File: src/rtl/uartm_tx.sv
// uartm_tx : UART-master transmit engine (return path of the UART-master bridge).
//
// Serializes one 8/16/32-bit word per frame, LSB first:
//   start(0), W data bits, optional parity, stop(1).
// The frame configuration (width, parity enable, bit period) is latched when
// the word is accepted, so register writes during a frame do not affect it.
//
// Ports:
//   hclk, hresetn  clock, asynchronous active-low reset
//   uartm_baud     bit period minus 1, in hclk cycles
//   uartm_ctl      [1:0] width (00=8,01=16,10=32,11=8), [2] parity en, [3] 1=even 0=odd
//   tx_data        word to send (upper bits beyond width ignored)
//   tx_valid       tx_data valid
//   tx_ready       engine idle, will accept a word on this edge
//   TX             serial line, idle high
//   tx_busy        frame in progress (start through stop)
//   tx_done        one-cycle pulse when the frame has completed
//
// Build option: define UARTM_TX_TWO_STOP_EN for two stop bits per frame.

module uartm_tx #(
  parameter int BAUD_W = 32
) (
  input  logic              hclk,
  input  logic              hresetn,
  input  logic [BAUD_W-1:0] uartm_baud,
  input  logic [31:0]       uartm_ctl,
  input  logic [31:0]       tx_data,
  input  logic              tx_valid,
  output logic              tx_ready,
  output logic              TX,
  output logic              tx_busy,
  output logic              tx_done
);

  localparam logic [2:0] TX_IDLE   = 3'd0;
  localparam logic [2:0] TX_START  = 3'd1;
  localparam logic [2:0] TX_DATA   = 3'd2;
  localparam logic [2:0] TX_PARITY = 3'd3;
  localparam logic [2:0] TX_STOP   = 3'd4;

  logic [2:0]        state;
  logic [BAUD_W-1:0] baud_cnt;
  logic [BAUD_W-1:0] sh_baud;
  logic [2:0]        sh_ctl;    // width + parity enable; parity sense is folded into par_bit
  logic [4:0]        bit_cnt;
  logic [31:0]       shreg;
  logic              par_bit;
  logic              wrap;
  logic [4:0]        last_bit;
  logic              acc_par;
`ifdef UARTM_TX_TWO_STOP_EN
  logic              stop_cnt;
`endif

  // Upper control bits are reserved for other parts of the bridge.
  logic unused_ctl;
  assign unused_ctl = ^uartm_ctl[31:4];

  assign wrap = (baud_cnt == sh_baud);

  always_comb begin
    last_bit = 5'd7;
    case (sh_ctl[1:0])
      2'b01:   last_bit = 5'd15;
      2'b10:   last_bit = 5'd31;
      default: last_bit = 5'd7;
    endcase
  end

  // Parity is resolved from the incoming word at accept time, over only the
  // bits that will actually be transmitted.
  always_comb begin
    acc_par = ^tx_data[7:0];
    case (uartm_ctl[1:0])
      2'b01:   acc_par = ^tx_data[15:0];
      2'b10:   acc_par = ^tx_data;
      default: acc_par = ^tx_data[7:0];
    endcase
    if (!uartm_ctl[3]) acc_par = ~acc_par;
  end

  always_ff @(posedge hclk or negedge hresetn) begin
    if (!hresetn) begin
      state    <= TX_IDLE;
      baud_cnt <= '0;
      sh_baud  <= '0;
      sh_ctl   <= '0;
      bit_cnt  <= '0;
      shreg    <= '0;
      par_bit  <= 1'b0;
      TX       <= 1'b1;
      tx_ready <= 1'b1;
      tx_busy  <= 1'b0;
      tx_done  <= 1'b0;
`ifdef UARTM_TX_TWO_STOP_EN
      stop_cnt <= 1'b0;
`endif
    end else begin
      tx_done <= 1'b0;
      if (state != TX_IDLE)
        baud_cnt <= wrap ? '0 : baud_cnt + 1'b1;

      case (state)
        TX_IDLE: begin
          if (tx_valid && tx_ready) begin
            state    <= TX_START;
            shreg    <= tx_data;
            sh_ctl   <= uartm_ctl[2:0];
            sh_baud  <= uartm_baud;
            par_bit  <= acc_par;
            baud_cnt <= '0;
            bit_cnt  <= '0;
            TX       <= 1'b0;
            tx_ready <= 1'b0;
            tx_busy  <= 1'b1;
`ifdef UARTM_TX_TWO_STOP_EN
            stop_cnt <= 1'b0;
`endif
          end
        end
        TX_START: begin
          if (wrap) begin
            state   <= TX_DATA;
            TX      <= shreg[0];
            shreg   <= {1'b0, shreg[31:1]};
            bit_cnt <= '0;
          end
        end
        TX_DATA: begin
          if (wrap) begin
            if (bit_cnt == last_bit) begin
              if (sh_ctl[2]) begin
                state <= TX_PARITY;
                TX    <= par_bit;
              end else begin
                state <= TX_STOP;
                TX    <= 1'b1;
              end
            end else begin
              bit_cnt <= bit_cnt + 1'b1;
              TX      <= shreg[0];
              shreg   <= {1'b0, shreg[31:1]};
            end
          end
        end
        TX_PARITY: begin
          if (wrap) begin
            state <= TX_STOP;
            TX    <= 1'b1;
          end
        end
        TX_STOP: begin
          if (wrap) begin
`ifdef UARTM_TX_TWO_STOP_EN
            if (!stop_cnt) begin
              stop_cnt <= 1'b1;
            end else begin
              state    <= TX_IDLE;
              tx_ready <= 1'b1;
              tx_busy  <= 1'b0;
              tx_done  <= 1'b1;
            end
`else
            state    <= TX_IDLE;
            tx_ready <= 1'b1;
            tx_busy  <= 1'b0;
            tx_done  <= 1'b1;
`endif
          end
        end
        default: begin
          state    <= TX_IDLE;
          baud_cnt <= '0;
          TX       <= 1'b1;
          tx_ready <= 1'b1;
          tx_busy  <= 1'b0;
        end
      endcase
    end
  end

endmodule

File: config.mk
export PLATFORM = asap7
export DESIGN_NAME = uartm_tx
export DESIGN_NICKNAME = d
export VERILOG_FILES = /design/src/rtl/uartm_tx.sv
export SDC_FILE = /design/constraint.sdc
export NUM_CORES = 1
export LEC_CHECK = 0
export BUFFER_PORTS_ARGS = -buffer_cell BUFx4_ASAP7_75t_R
export CORE_ASPECT_RATIO = 0.7
export CORE_MARGIN = 2
export CORE_UTILIZATION = 50
export CORNER = BC
export DETAILED_ROUTE_END_ITERATION = 12
export GPL_TIMING_DRIVEN = 0
export PLACE_DENSITY_LB_ADDON = 0.25
export SLEW_MARGIN = 15
export SYNTH_ARGS = -nofsm -noshare
export SYNTH_HDL_FRONTEND = slang
export SYNTH_SLANG_ARGS = --single-unit
export TNS_END_PERCENT = 1
File: constraint.sdc
# times in ps, capacitances in fF
create_clock -name hclk -period 830 [get_ports hclk]
set_input_delay 207.5 -clock hclk [delete_from_list [all_inputs] [get_ports hclk]]
set_output_delay 207.5 -clock hclk [all_outputs]
set_load 2 [all_outputs]
==> results by stage, run 1 <==
Power and ir drop:
- The cell leakage power is 65.08 nW.
- In this run, the combinational gates consume 16.5% of the power.
- The internal power summed over all cells is roughly 0.00021 W.
- The part of the power in the clock network is ~35%.
- The switching power as a share of total power is approximately a third.
- The sequential cell fraction of total power is between 40% and 50%.
- Across the VDD grid, the largest voltage drop is about 0.0015 V.
- Power spread over the standard cell area amounts to 2858 mW/mm^2.
- After layout, the design draws a total of around 0.00031 W.
- For this design the total switching power over the nets is between 0.00009 and 0.0001 W.

Logic synthesis:
- The share of synthesized registers carrying an async set or reset is 100.0%.
- The number of different library cells used by synthesis comes to 32.
- The post-synthesis average cell area is ~0.15 um^2.
- Summing the areas of all xor and xnor instances in the mapped netlist gives between 10% and 20% of the synthesized area.
- Ranked by total cell area, the synthesized netlist is headed by DFFASRHQNx1, AO21x1, XOR2x2, NOR2x1, AND3x1.
- The compound-gate portion of the synthesized area is about 16%.
- The combinational family with the most area after synthesis is simple AND/OR/NAND/NOR gates.
- The synthesized design devotes to its leading area cell type between 40 and 50% of total area.
- The most used flip-flop cell after synthesis is DFFASRHQNx1.
- For this run, the number of Yosys warnings is 1.
- The cell area that synthesis handed to floorplanning was 92.58 um^2.
- The number of standard cells after synthesis is between 600 and 700.
- The post-synthesis sequential area ratio is about 46%.
- The register bit count reported by yosys is between 100 and 150.
- After Yosys synthesis, full adders, half adders and majority gates account for 0% of the synthesized area.
- The largest area contributor in the netlist is DFFASRHQNx1.
- After Yosys synthesis, and, or, nand and nor cells account for 21.84% of the synthesized area.

Critical path:
- Walking the worst path, the cells encountered are INVx1, BUFx4.
- The critical path launch point type is a flip-flop.
- The type of element capturing the critical path is an output port.
- The worst path arrival time is between 100 and 150 ps.
- The cell with the largest stage delay on the worst path is DFFASRHQNx1.
- The biggest fanout along the worst timing path is 4.
- In this design, the stage delay of the slowest critical-path cell is about 54 ps.
- The class of the most critical setup path is flip-flop to output port.
- For the worst setup path, the data required time is about 620 ps.

Outcome:
- The run finished with clean final reports.

Clock network:
- The number of clock sinks is about 110.
- The number of buffers inserted to repair setup after CTS is 0.
- The clock root buffer master is BUFx4.
- Clock-pin slew was measured on the worst setup and hold paths at ~26 ps.
- After clock tree synthesis, the repair step resized 0 gates.
- The number of buffers created by CTS is 9.
- The buffer depth of the longest clock path is 2.
- The number of buffers added to fix hold violations after cts is 0.
- The later-pin clock latency in the skew report is 53 ps.
- TritonCTS built the clock tree.
- The clock tree synthesis step divided the H-tree into 3 levels.

Global route:
- The total track usage is around 7.5%.
- The overall overflow remaining after global route is 0.
- Entering global routing, the biggest net connects 113 pins.
- The first global-routing pass estimated around 3.0 mm of wire.
- The via count of the first global-routing pass was between 5,000 and 6,000.

STA:
- The ratio of final minimum period to clock period is between 40% and 50%.
- The post-route clock skew is a little over 5 ps.
- For the final routed database, the setup TNS stands at 0 ps.
- The total setup violations reported at the end of the flow is 0.
- The final hold violation count is 0.
- The worst slew margin relative to its limit is about 15%.
- The slew at the pin closest to its max-slew limit is between 200 and 300 ps.
- The maximum clock frequency is between 2000 and 3000 MHz.
- The smallest clock period supported by the final layout is computed as 353.0 ps.
- Setup repair after global routing left no endpoint under its margin.
- The final max-slew violation count was 0.

Cells and area:
- The share of final-layout standard cells stronger than drive strength 1 is between 20% and 30%.
- Leaving out fill and tap cells, the most frequent cells in the layout are DFFASRHQNx1, TIEHIx1, BUFx4.
- The area growth from synthesis to final layout is 18.22%.
- The number of antenna diodes in the final layout is 0.
- The number of nets in the finished design is between 900 and 1,000.

Route:
- Detailed routing inserted a total of 6,461 vias.
- Before antenna repair, the detailed router went through 3 iterations.
- The number of vias per cell is 7.227.
- After detailed routing, the total wire length is 1.912 mm.
- In this run, the number of DRC markers left after iteration 0 of detailed routing was 179.
- The count of unresolved DRC violations after routing is 0.
- Once detail routing completed, the nets flagged for antenna violations numbered 0.
- Dividing the detail-routed wire length by the instance count gives 2.139 um.

Die:
- The floorplan has between 40 and 50 rows.
- In this run the count of I/O pins placed on the die edge is 103.
- The floorplan step defined a die boundary enclosing a little over 300 um^2.
- From bottom edge to top edge, the die measures ~15 um.
- The die outline width is 20.26 um.
- The initial standard-cell utilization of the core is between 50 and 60%.
- The core region is approximately 180 um^2.

Placement:
- The HPWL after detailed placement is around 1.5 mm.
- The congestion estimate from routability-driven global placement came to roughly 0.55.
- The count of buffers added on input and output ports is 74.

Min path:
- The kind of path behind the tightest hold check is flip-flop to flip-flop.

Run:
- Across the run, the number of max-cap violations was 0.
## critical path: cells and delay by family (launching register included)
kind / cells / cell delay [ps]
DFF: 1 / 54
buffers and inverters: 2 / 38
## power by group through the flow
stage / registers (W) / clock network, W / logic, W
after floorplan: 0.000155 / 0 / 0.0000317
after global placement: 0.000155 / 0 / 0.0000511
after detailed placement: 0.000155 / 0 / 0.0000515
after CTS: 0.000150 / 0.000112 / 0.0000516
after global routing: 0.000151 / 0.000118 / 0.0000539
final: 0.000150 / 0.000111 / 0.0000517
## synthesized netlist by cell type, types with 2 or more instances
library cell and instances:
OAI22x1 4, NAND2x1 22, OA211x2 3, XOR2x2 38, BUFx3 2, OR3x1 17, AND2x2 20, AOI21x1 38
OR2x2 10, INVx1 28, OR5x1 6, BUFx2 31, AND3x1 62, AO22x1 4, AND5x1 3, NOR2x1 63
OA21x2 3, DFFASRHQNx1 112, XNOR2x2 31, AO21x1 76, OR4x1 18, OAI21x1 10
## stage by stage
stage                     util [%]  std cells  hold slack (ps)  instance area (um^2)  worst slack (ps)
final                        61.03        894            39.60                 109.5             477.0
after floorplan                  -        722            38.01                 97.44             463.1
after CTS                    61.03        894            39.78                 109.5             476.4
after global placement       59.88        878            38.97                 107.4             438.8
after global routing         61.03        894            40.73                 109.5             472.3
after detailed placement     59.88        878            39.41                 107.4             437.4
## final cells by class
class | instances | area (um^2)
multi-input cells | 437 | 46.42
fillers | 959 | 69.88
clock buffers | 9 | 0.9185
plain buffers | 33 | 2.435
repair buffers | 74 | 7.552
clock inverters | 7 | 1.152
flip-flops and latches | 112 | 42.46
tie cells | 112 | 4.899
well taps | 82 | 2.391
inverters | 28 | 1.225
## per-layer routing
metal	GRT usage, %	share of wire (%)	vias up	routed length, um
M7	0	0	-	0
M6	0	0	0	0
M5	2.029	4.2	0	80
M4	2.255	10	62	197
M3	13.81	45	425	869
M2	18.57	40	3611	764
M1	-	-	2363	-
## registers in the layout, indices dropped and copies added (netlist names)
name      count
tx_ready      1
tx_busy       1
tx_done       1
sh_baud      32
state         3
bit_cnt       5
shreg        32
par_bit       1
sh_ctl        3
TX            1
baud_cnt     32
## final timing paths
kind / slack (ps) / to / depth (start not counted) / start
max: 477 / tx_ready / 2 / tx_ready
min: 40 / shreg[3] / 1 / shreg[3]
max reg2reg: 506 / baud_cnt[31] / 8 / baud_cnt[7]
min reg2reg: 40 / shreg[3] / 1 / shreg[3]
max in group asynchronous: 558 / tx_ready / 1 / hresetn
min in group asynchronous: 175 / shreg[26] / 1 / hresetn
## cells by family (layout without fill, tap and decap cells)
kind of cell | count (synthesis) | in the layout
simple gates | 224 | 224
flops | 112 | 112
compound gates | 144 | 144
buf+inv | 61 | 151
other cells | 1 | 112
xor+xnor | 69 | 69
Power figures use the tool's default switching activity.
==> run 2: changes to the inputs <==
- ABC_AREA: default -> 1
- clock period: 830 -> 306 ps (I/O delays scaled with it)
==> run 2 against run 1 <==
  * Sequential power rose to 6.3 times the previous value
  * Clock skew decreased by 0.64 ps
  * First-iteration DRC count rose by 7.3%
==> results by stage, run 2 <==
Outcome:
- The run finished with clean final reports.

Global route:
- The maximum number of pins on one net before global-route repair is 113 (unchanged).
- The first-pass GRT wire length is 3.066 mm (+1.4%).
- The via count of the first global-routing pass came to 6,013 (+1.5%).
- The overall overflow remaining after global route is 0 (unchanged).
- The total track usage is 6.795% (-0.67 points).

Logic synthesis:
- The number of warnings reported in the yosys synthesis log is 1 (unchanged).
- The share of Yosys cell area claimed by the top area cell type is 41.30% (-4.6 points).
- The register bit count reported by yosys is 112 (unchanged).
- The largest area contributor in the netlist is DFFASRHQNx1.
- The synthesized cell area is 102.8 um^2 (+11%).
- The number of standard cells after synthesis is 666 (+9.0%).
- Ranked by total cell area, the synthesized netlist is headed by DFFASRHQNx1, NOR2x1, AO21x1, NAND3x1, XOR2x2.
- The post-synthesis average cell area is 0.1544 um^2 (+1.9%).
- The share of synthesized registers carrying an async set or reset is 100.0% (unchanged).
- The most numerous cell in the Yosys netlist is DFFASRHQNx1.
- The post-synthesis sequential area ratio was 41.30% (-4.6 points).
- Sorting the synthesized cells by how often they occur yields DFFASRHQNx1, NOR2x1, AO21x1, OAI21x1, INVx1.
- Among all flip-flop cells after synthesis, the most frequent one is DFFASRHQNx1.
- The number of distinct library cells after synthesis is 30 (-6.3%).

Clock network:
- The post-cts gate resize count is 0 (unchanged).
- The CTS tree is built.
- The number of clock sinks was 112 (unchanged).
- The number of buffers added to fix hold violations after cts is 0 (unchanged).
- The number of buffers inserted to repair setup after CTS came to 0 (unchanged).
- The total number of H-tree levels was 3 (unchanged).
- The later-pin clock latency in the skew report was 52 ps (about the same).
- The clock transition at the registers of the reported paths was 24 ps (-2 ps).
- The number of buffers created by CTS came to 9 (unchanged).
- The buffer depth of the longest clock path was 2 (unchanged).
- The clock root buffer master is BUFx4.

Power and ir drop:
- The total power consumption of the routed design is 0.003373 W (+980%).
- The ratio of total power to cell area came to 28,070 mW/mm^2 (+880%).
- The cell leakage power is 62.24 nW (-4.4%).
- The worst ir drop on vdd is 0.01029 V (+560%).

Placement:
- The cell count after placement is 937 (+6.7%).
- The worst slack at placement is 42.86 ps (-394.6 ps).
- The number of buffers inserted by port buffering is 74 (unchanged).
- The cell area reported after detailed placement is 117.7 um^2 (+9.6%).
- The HPWL after detailed placement is 1.447 mm (-1.1%).
- The placer congestion estimate is 0.5572 (+2.0%).

Die:
- The I/O pin count is 103 (unchanged).
- The die outline width was 21.14 um (+4.3%).
- The die span in y is 16.00 um (+4.0%).
- The floorplan die area is 338.1 um^2 (+8.5%).
- The core area was 198.1 um^2 (+10%).
- The placement row count came to 43 (+4.9%).
- The initial standard-cell utilization of the core came to 51.89% (+0.27 points).

STA:
- The least setup slack across all paths after layout is 54.69 ps (-422.3 ps).
- The final hold violation count is 0 (unchanged).
- The total setup violations reported at the end of the flow was 0 (unchanged).
- The smallest clock period supported by the final layout is computed as about 250 ps.
- Setup repair after global routing left no endpoint under its margin.
- The slew at the pin closest to its max-slew limit was 130.6 ps (-141.1 ps).
- Derived from the worst setup path, the maximum achievable clock frequency is 3979 MHz.
- The ratio of final minimum period to clock period is between 80 and 90%.
- The final max-slew violation count is 0 (unchanged).
- The setup total negative slack is 0 ps (unchanged).
- The post-route clock skew is 4.556 ps (-0.6380 ps).
- The worst slew margin relative to its limit came to 59.19% (+44 points).

Cells and area:
- The count of antenna diodes in the layout was 0 (unchanged).
- The cell area after layout is 120.2 um^2 (+9.8%).
- The top cell types in the final layout, fill and taps aside, are DFFASRHQNx1, TIEHIx1, NOR2x1.
- The share of final-layout standard cells stronger than drive strength 1 is 27.50% (-1.1 points).
- The post-layout instance count excluding filler cells is 955 (+6.8%).
- The number of nets in the finished design is 963 (+6.3%).
- The area growth from synthesis to final layout is 16.88%.
- In the final layout, the registers with the most flip-flops are baud_cnt x32, sh_baud x32, shreg x32.

Critical path:
- Grouping stages by cell kind, the critical path spends the most delay in simple AND/OR/NAND/NOR gates.
- The type of element capturing the critical path is a flip-flop.
- The biggest fanout along the worst timing path is 10 (+6).
- The required time of the critical path came to 344 ps (-278 ps).
- STA classifies the critical path startpoint as a flip-flop.
- The slack of the worst reg-to-reg path is 55 ps (-451 ps).
- The worst path buffer plus inverter count is 2 (unchanged).
- The maximum cell stage delay along the critical path is 65 ps (+10 ps).
- The cell occurring most often along the worst timing path is BUFx6f.
- The startpoint of the worst-slack reg-to-reg timing path is baud_cnt[0].
- The signal on the critical path passes through XNOR2x1, AND3x1, AND4x1, NAND2x1, OAI22x1, BUFx6f, BUFx6f, NAND3x1, OAI21x1.
- The class of the most critical setup path is flip-flop to flip-flop.
- The number of cell instances on the worst register-to-register path was 9 (+1).
- The cell with the largest stage delay on the worst path is DFFASRHQNx1.
- The worst path arrival time is 290 ps (+144 ps).
- The startpoint of the most critical setup path is baud_cnt[0].
- The endpoint of the worst-slack reg-to-reg timing path is shreg[29].

Route:
- The total wire length is 1.906 mm (-0.31%).
- The remaining number of nets flagged by the antenna check after routing is 0 (unchanged).
- The DRC marker count from the first detailed-route iteration was 192 (+7.3%).
- The iteration count of the initial detailed-routing pass came to 3 (unchanged).
- The count of unresolved DRC violations after routing is 0 (unchanged).
- The number of vias per cell was 6.814 (-5.7%).
- The routed via count is 6,507 (+0.71%).
- The detail-routed net length per standard cell is 1.996 um (-6.7%).

Run:
- The number of maximum-capacitance violations was 0 (unchanged).

Min path:
- The worst hold path belongs to the class input pin to async pin.
## run 2: changes by cell type after synthesis, moves of 9 or more
| cell | previous run | this run |
|---|---|---|
| INVx1 | 28 | 46 |
| AOI21x1 | 38 | 5 |
| NAND3x1 | 0 | 42 |
| OAI21x1 | 10 | 53 |
| AND3x4 | 0 | 11 |
| AND2x2 | 20 | 11 |
| OR4x1 | 18 | 5 |
| BUFx2 | 31 | 14 |
| NOR2x1 | 63 | 96 |
| OR3x1 | 17 | 0 |
| BUFx6f | 0 | 11 |
| AND3x1 | 62 | 30 |
| NAND2x1 | 22 | 33 |
## run 2: layer usage
metal	GRT usage (%)	wire, um	part of all wire, %
M2	17.21	809	42
M7	0	0	0
M6	0	0	0
M3	12.10	856	45
M4	2.397	182	9.5
M5	1.647	57	3.0
## run 2: worst max path at each step
| stage | to | slack [ps] | cells past startpoint |
|---|---|---|---|
| 2_1_floorplan | par_bit | 71 | 9 |
| 5_1_grt | baud_cnt[17] | 49 | 9 |
| 4_1_cts | baud_cnt[17] | 58 | 9 |
| 6_report | shreg[29] | 55 | 9 |
| 3_3_place_gp | par_bit | 43 | 10 |
| 3_5_place_dp | par_bit | 43 | 10 |
## run 2: through the flow
| step | utilization (%) | hold slack (ps) |
|---|---|---|
| 5_1_grt | 60.65 | 16.37 |
| 6_report | 60.65 | 20.48 |
| 3_3_place_gp | 59.42 | 38.98 |
| 4_1_cts | 60.33 | 38.25 |
| 2_1_floorplan | - | 36.88 |
| 3_5_place_dp | 59.42 | 38.10 |
## run 2: cells by family after synthesis
logic type | Yosys count | share of synthesized area, %
AOI/OAI and AO/OA | 143 | 13.96
and+or+nand+nor | 254 | 26.82
DFF | 112 | 41.30
other | 1 | 0.04255
xor gates and xnor gates | 73 | 11.49
buffers and inverters | 83 | 6.396
## run 2: area by class of cell
| class | count | area, um^2 |
|---|---|---|
| Clock inverter | 5 | 0.4666 |
| Clock buffer | 11 | 1.327 |
| Timing Repair Buffer | 76 | 8.194 |
| Sequential cell | 112 | 42.46 |
| Fill cell | 1012 | 77.96 |
| Buffer | 31 | 4.199 |
| Inverter | 52 | 2.377 |
| Tie cell | 112 | 4.899 |
| Tap cell | 86 | 2.508 |
| Multi-Input combinational cell | 470 | 53.73 |
## run 2: worst register-to-register path, delay by kind of cell (launching register included)
family	cells	stage delay [ps]
AND/OR/NAND/NOR	4	77
AO/OA/AOI/OAI	2	27
flip-flops	1	65
XOR/XNOR	1	22
buffers and inverters	2	47
## run 2: where the power goes
group,internal [W],leakage [nW],switching [W]
clock,0.000120,1.42,0.000195
sequential,0.000753,12.2,0.000192
combinational,0.000984,48.6,0.00113
total,0.00186,62.2,0.00152
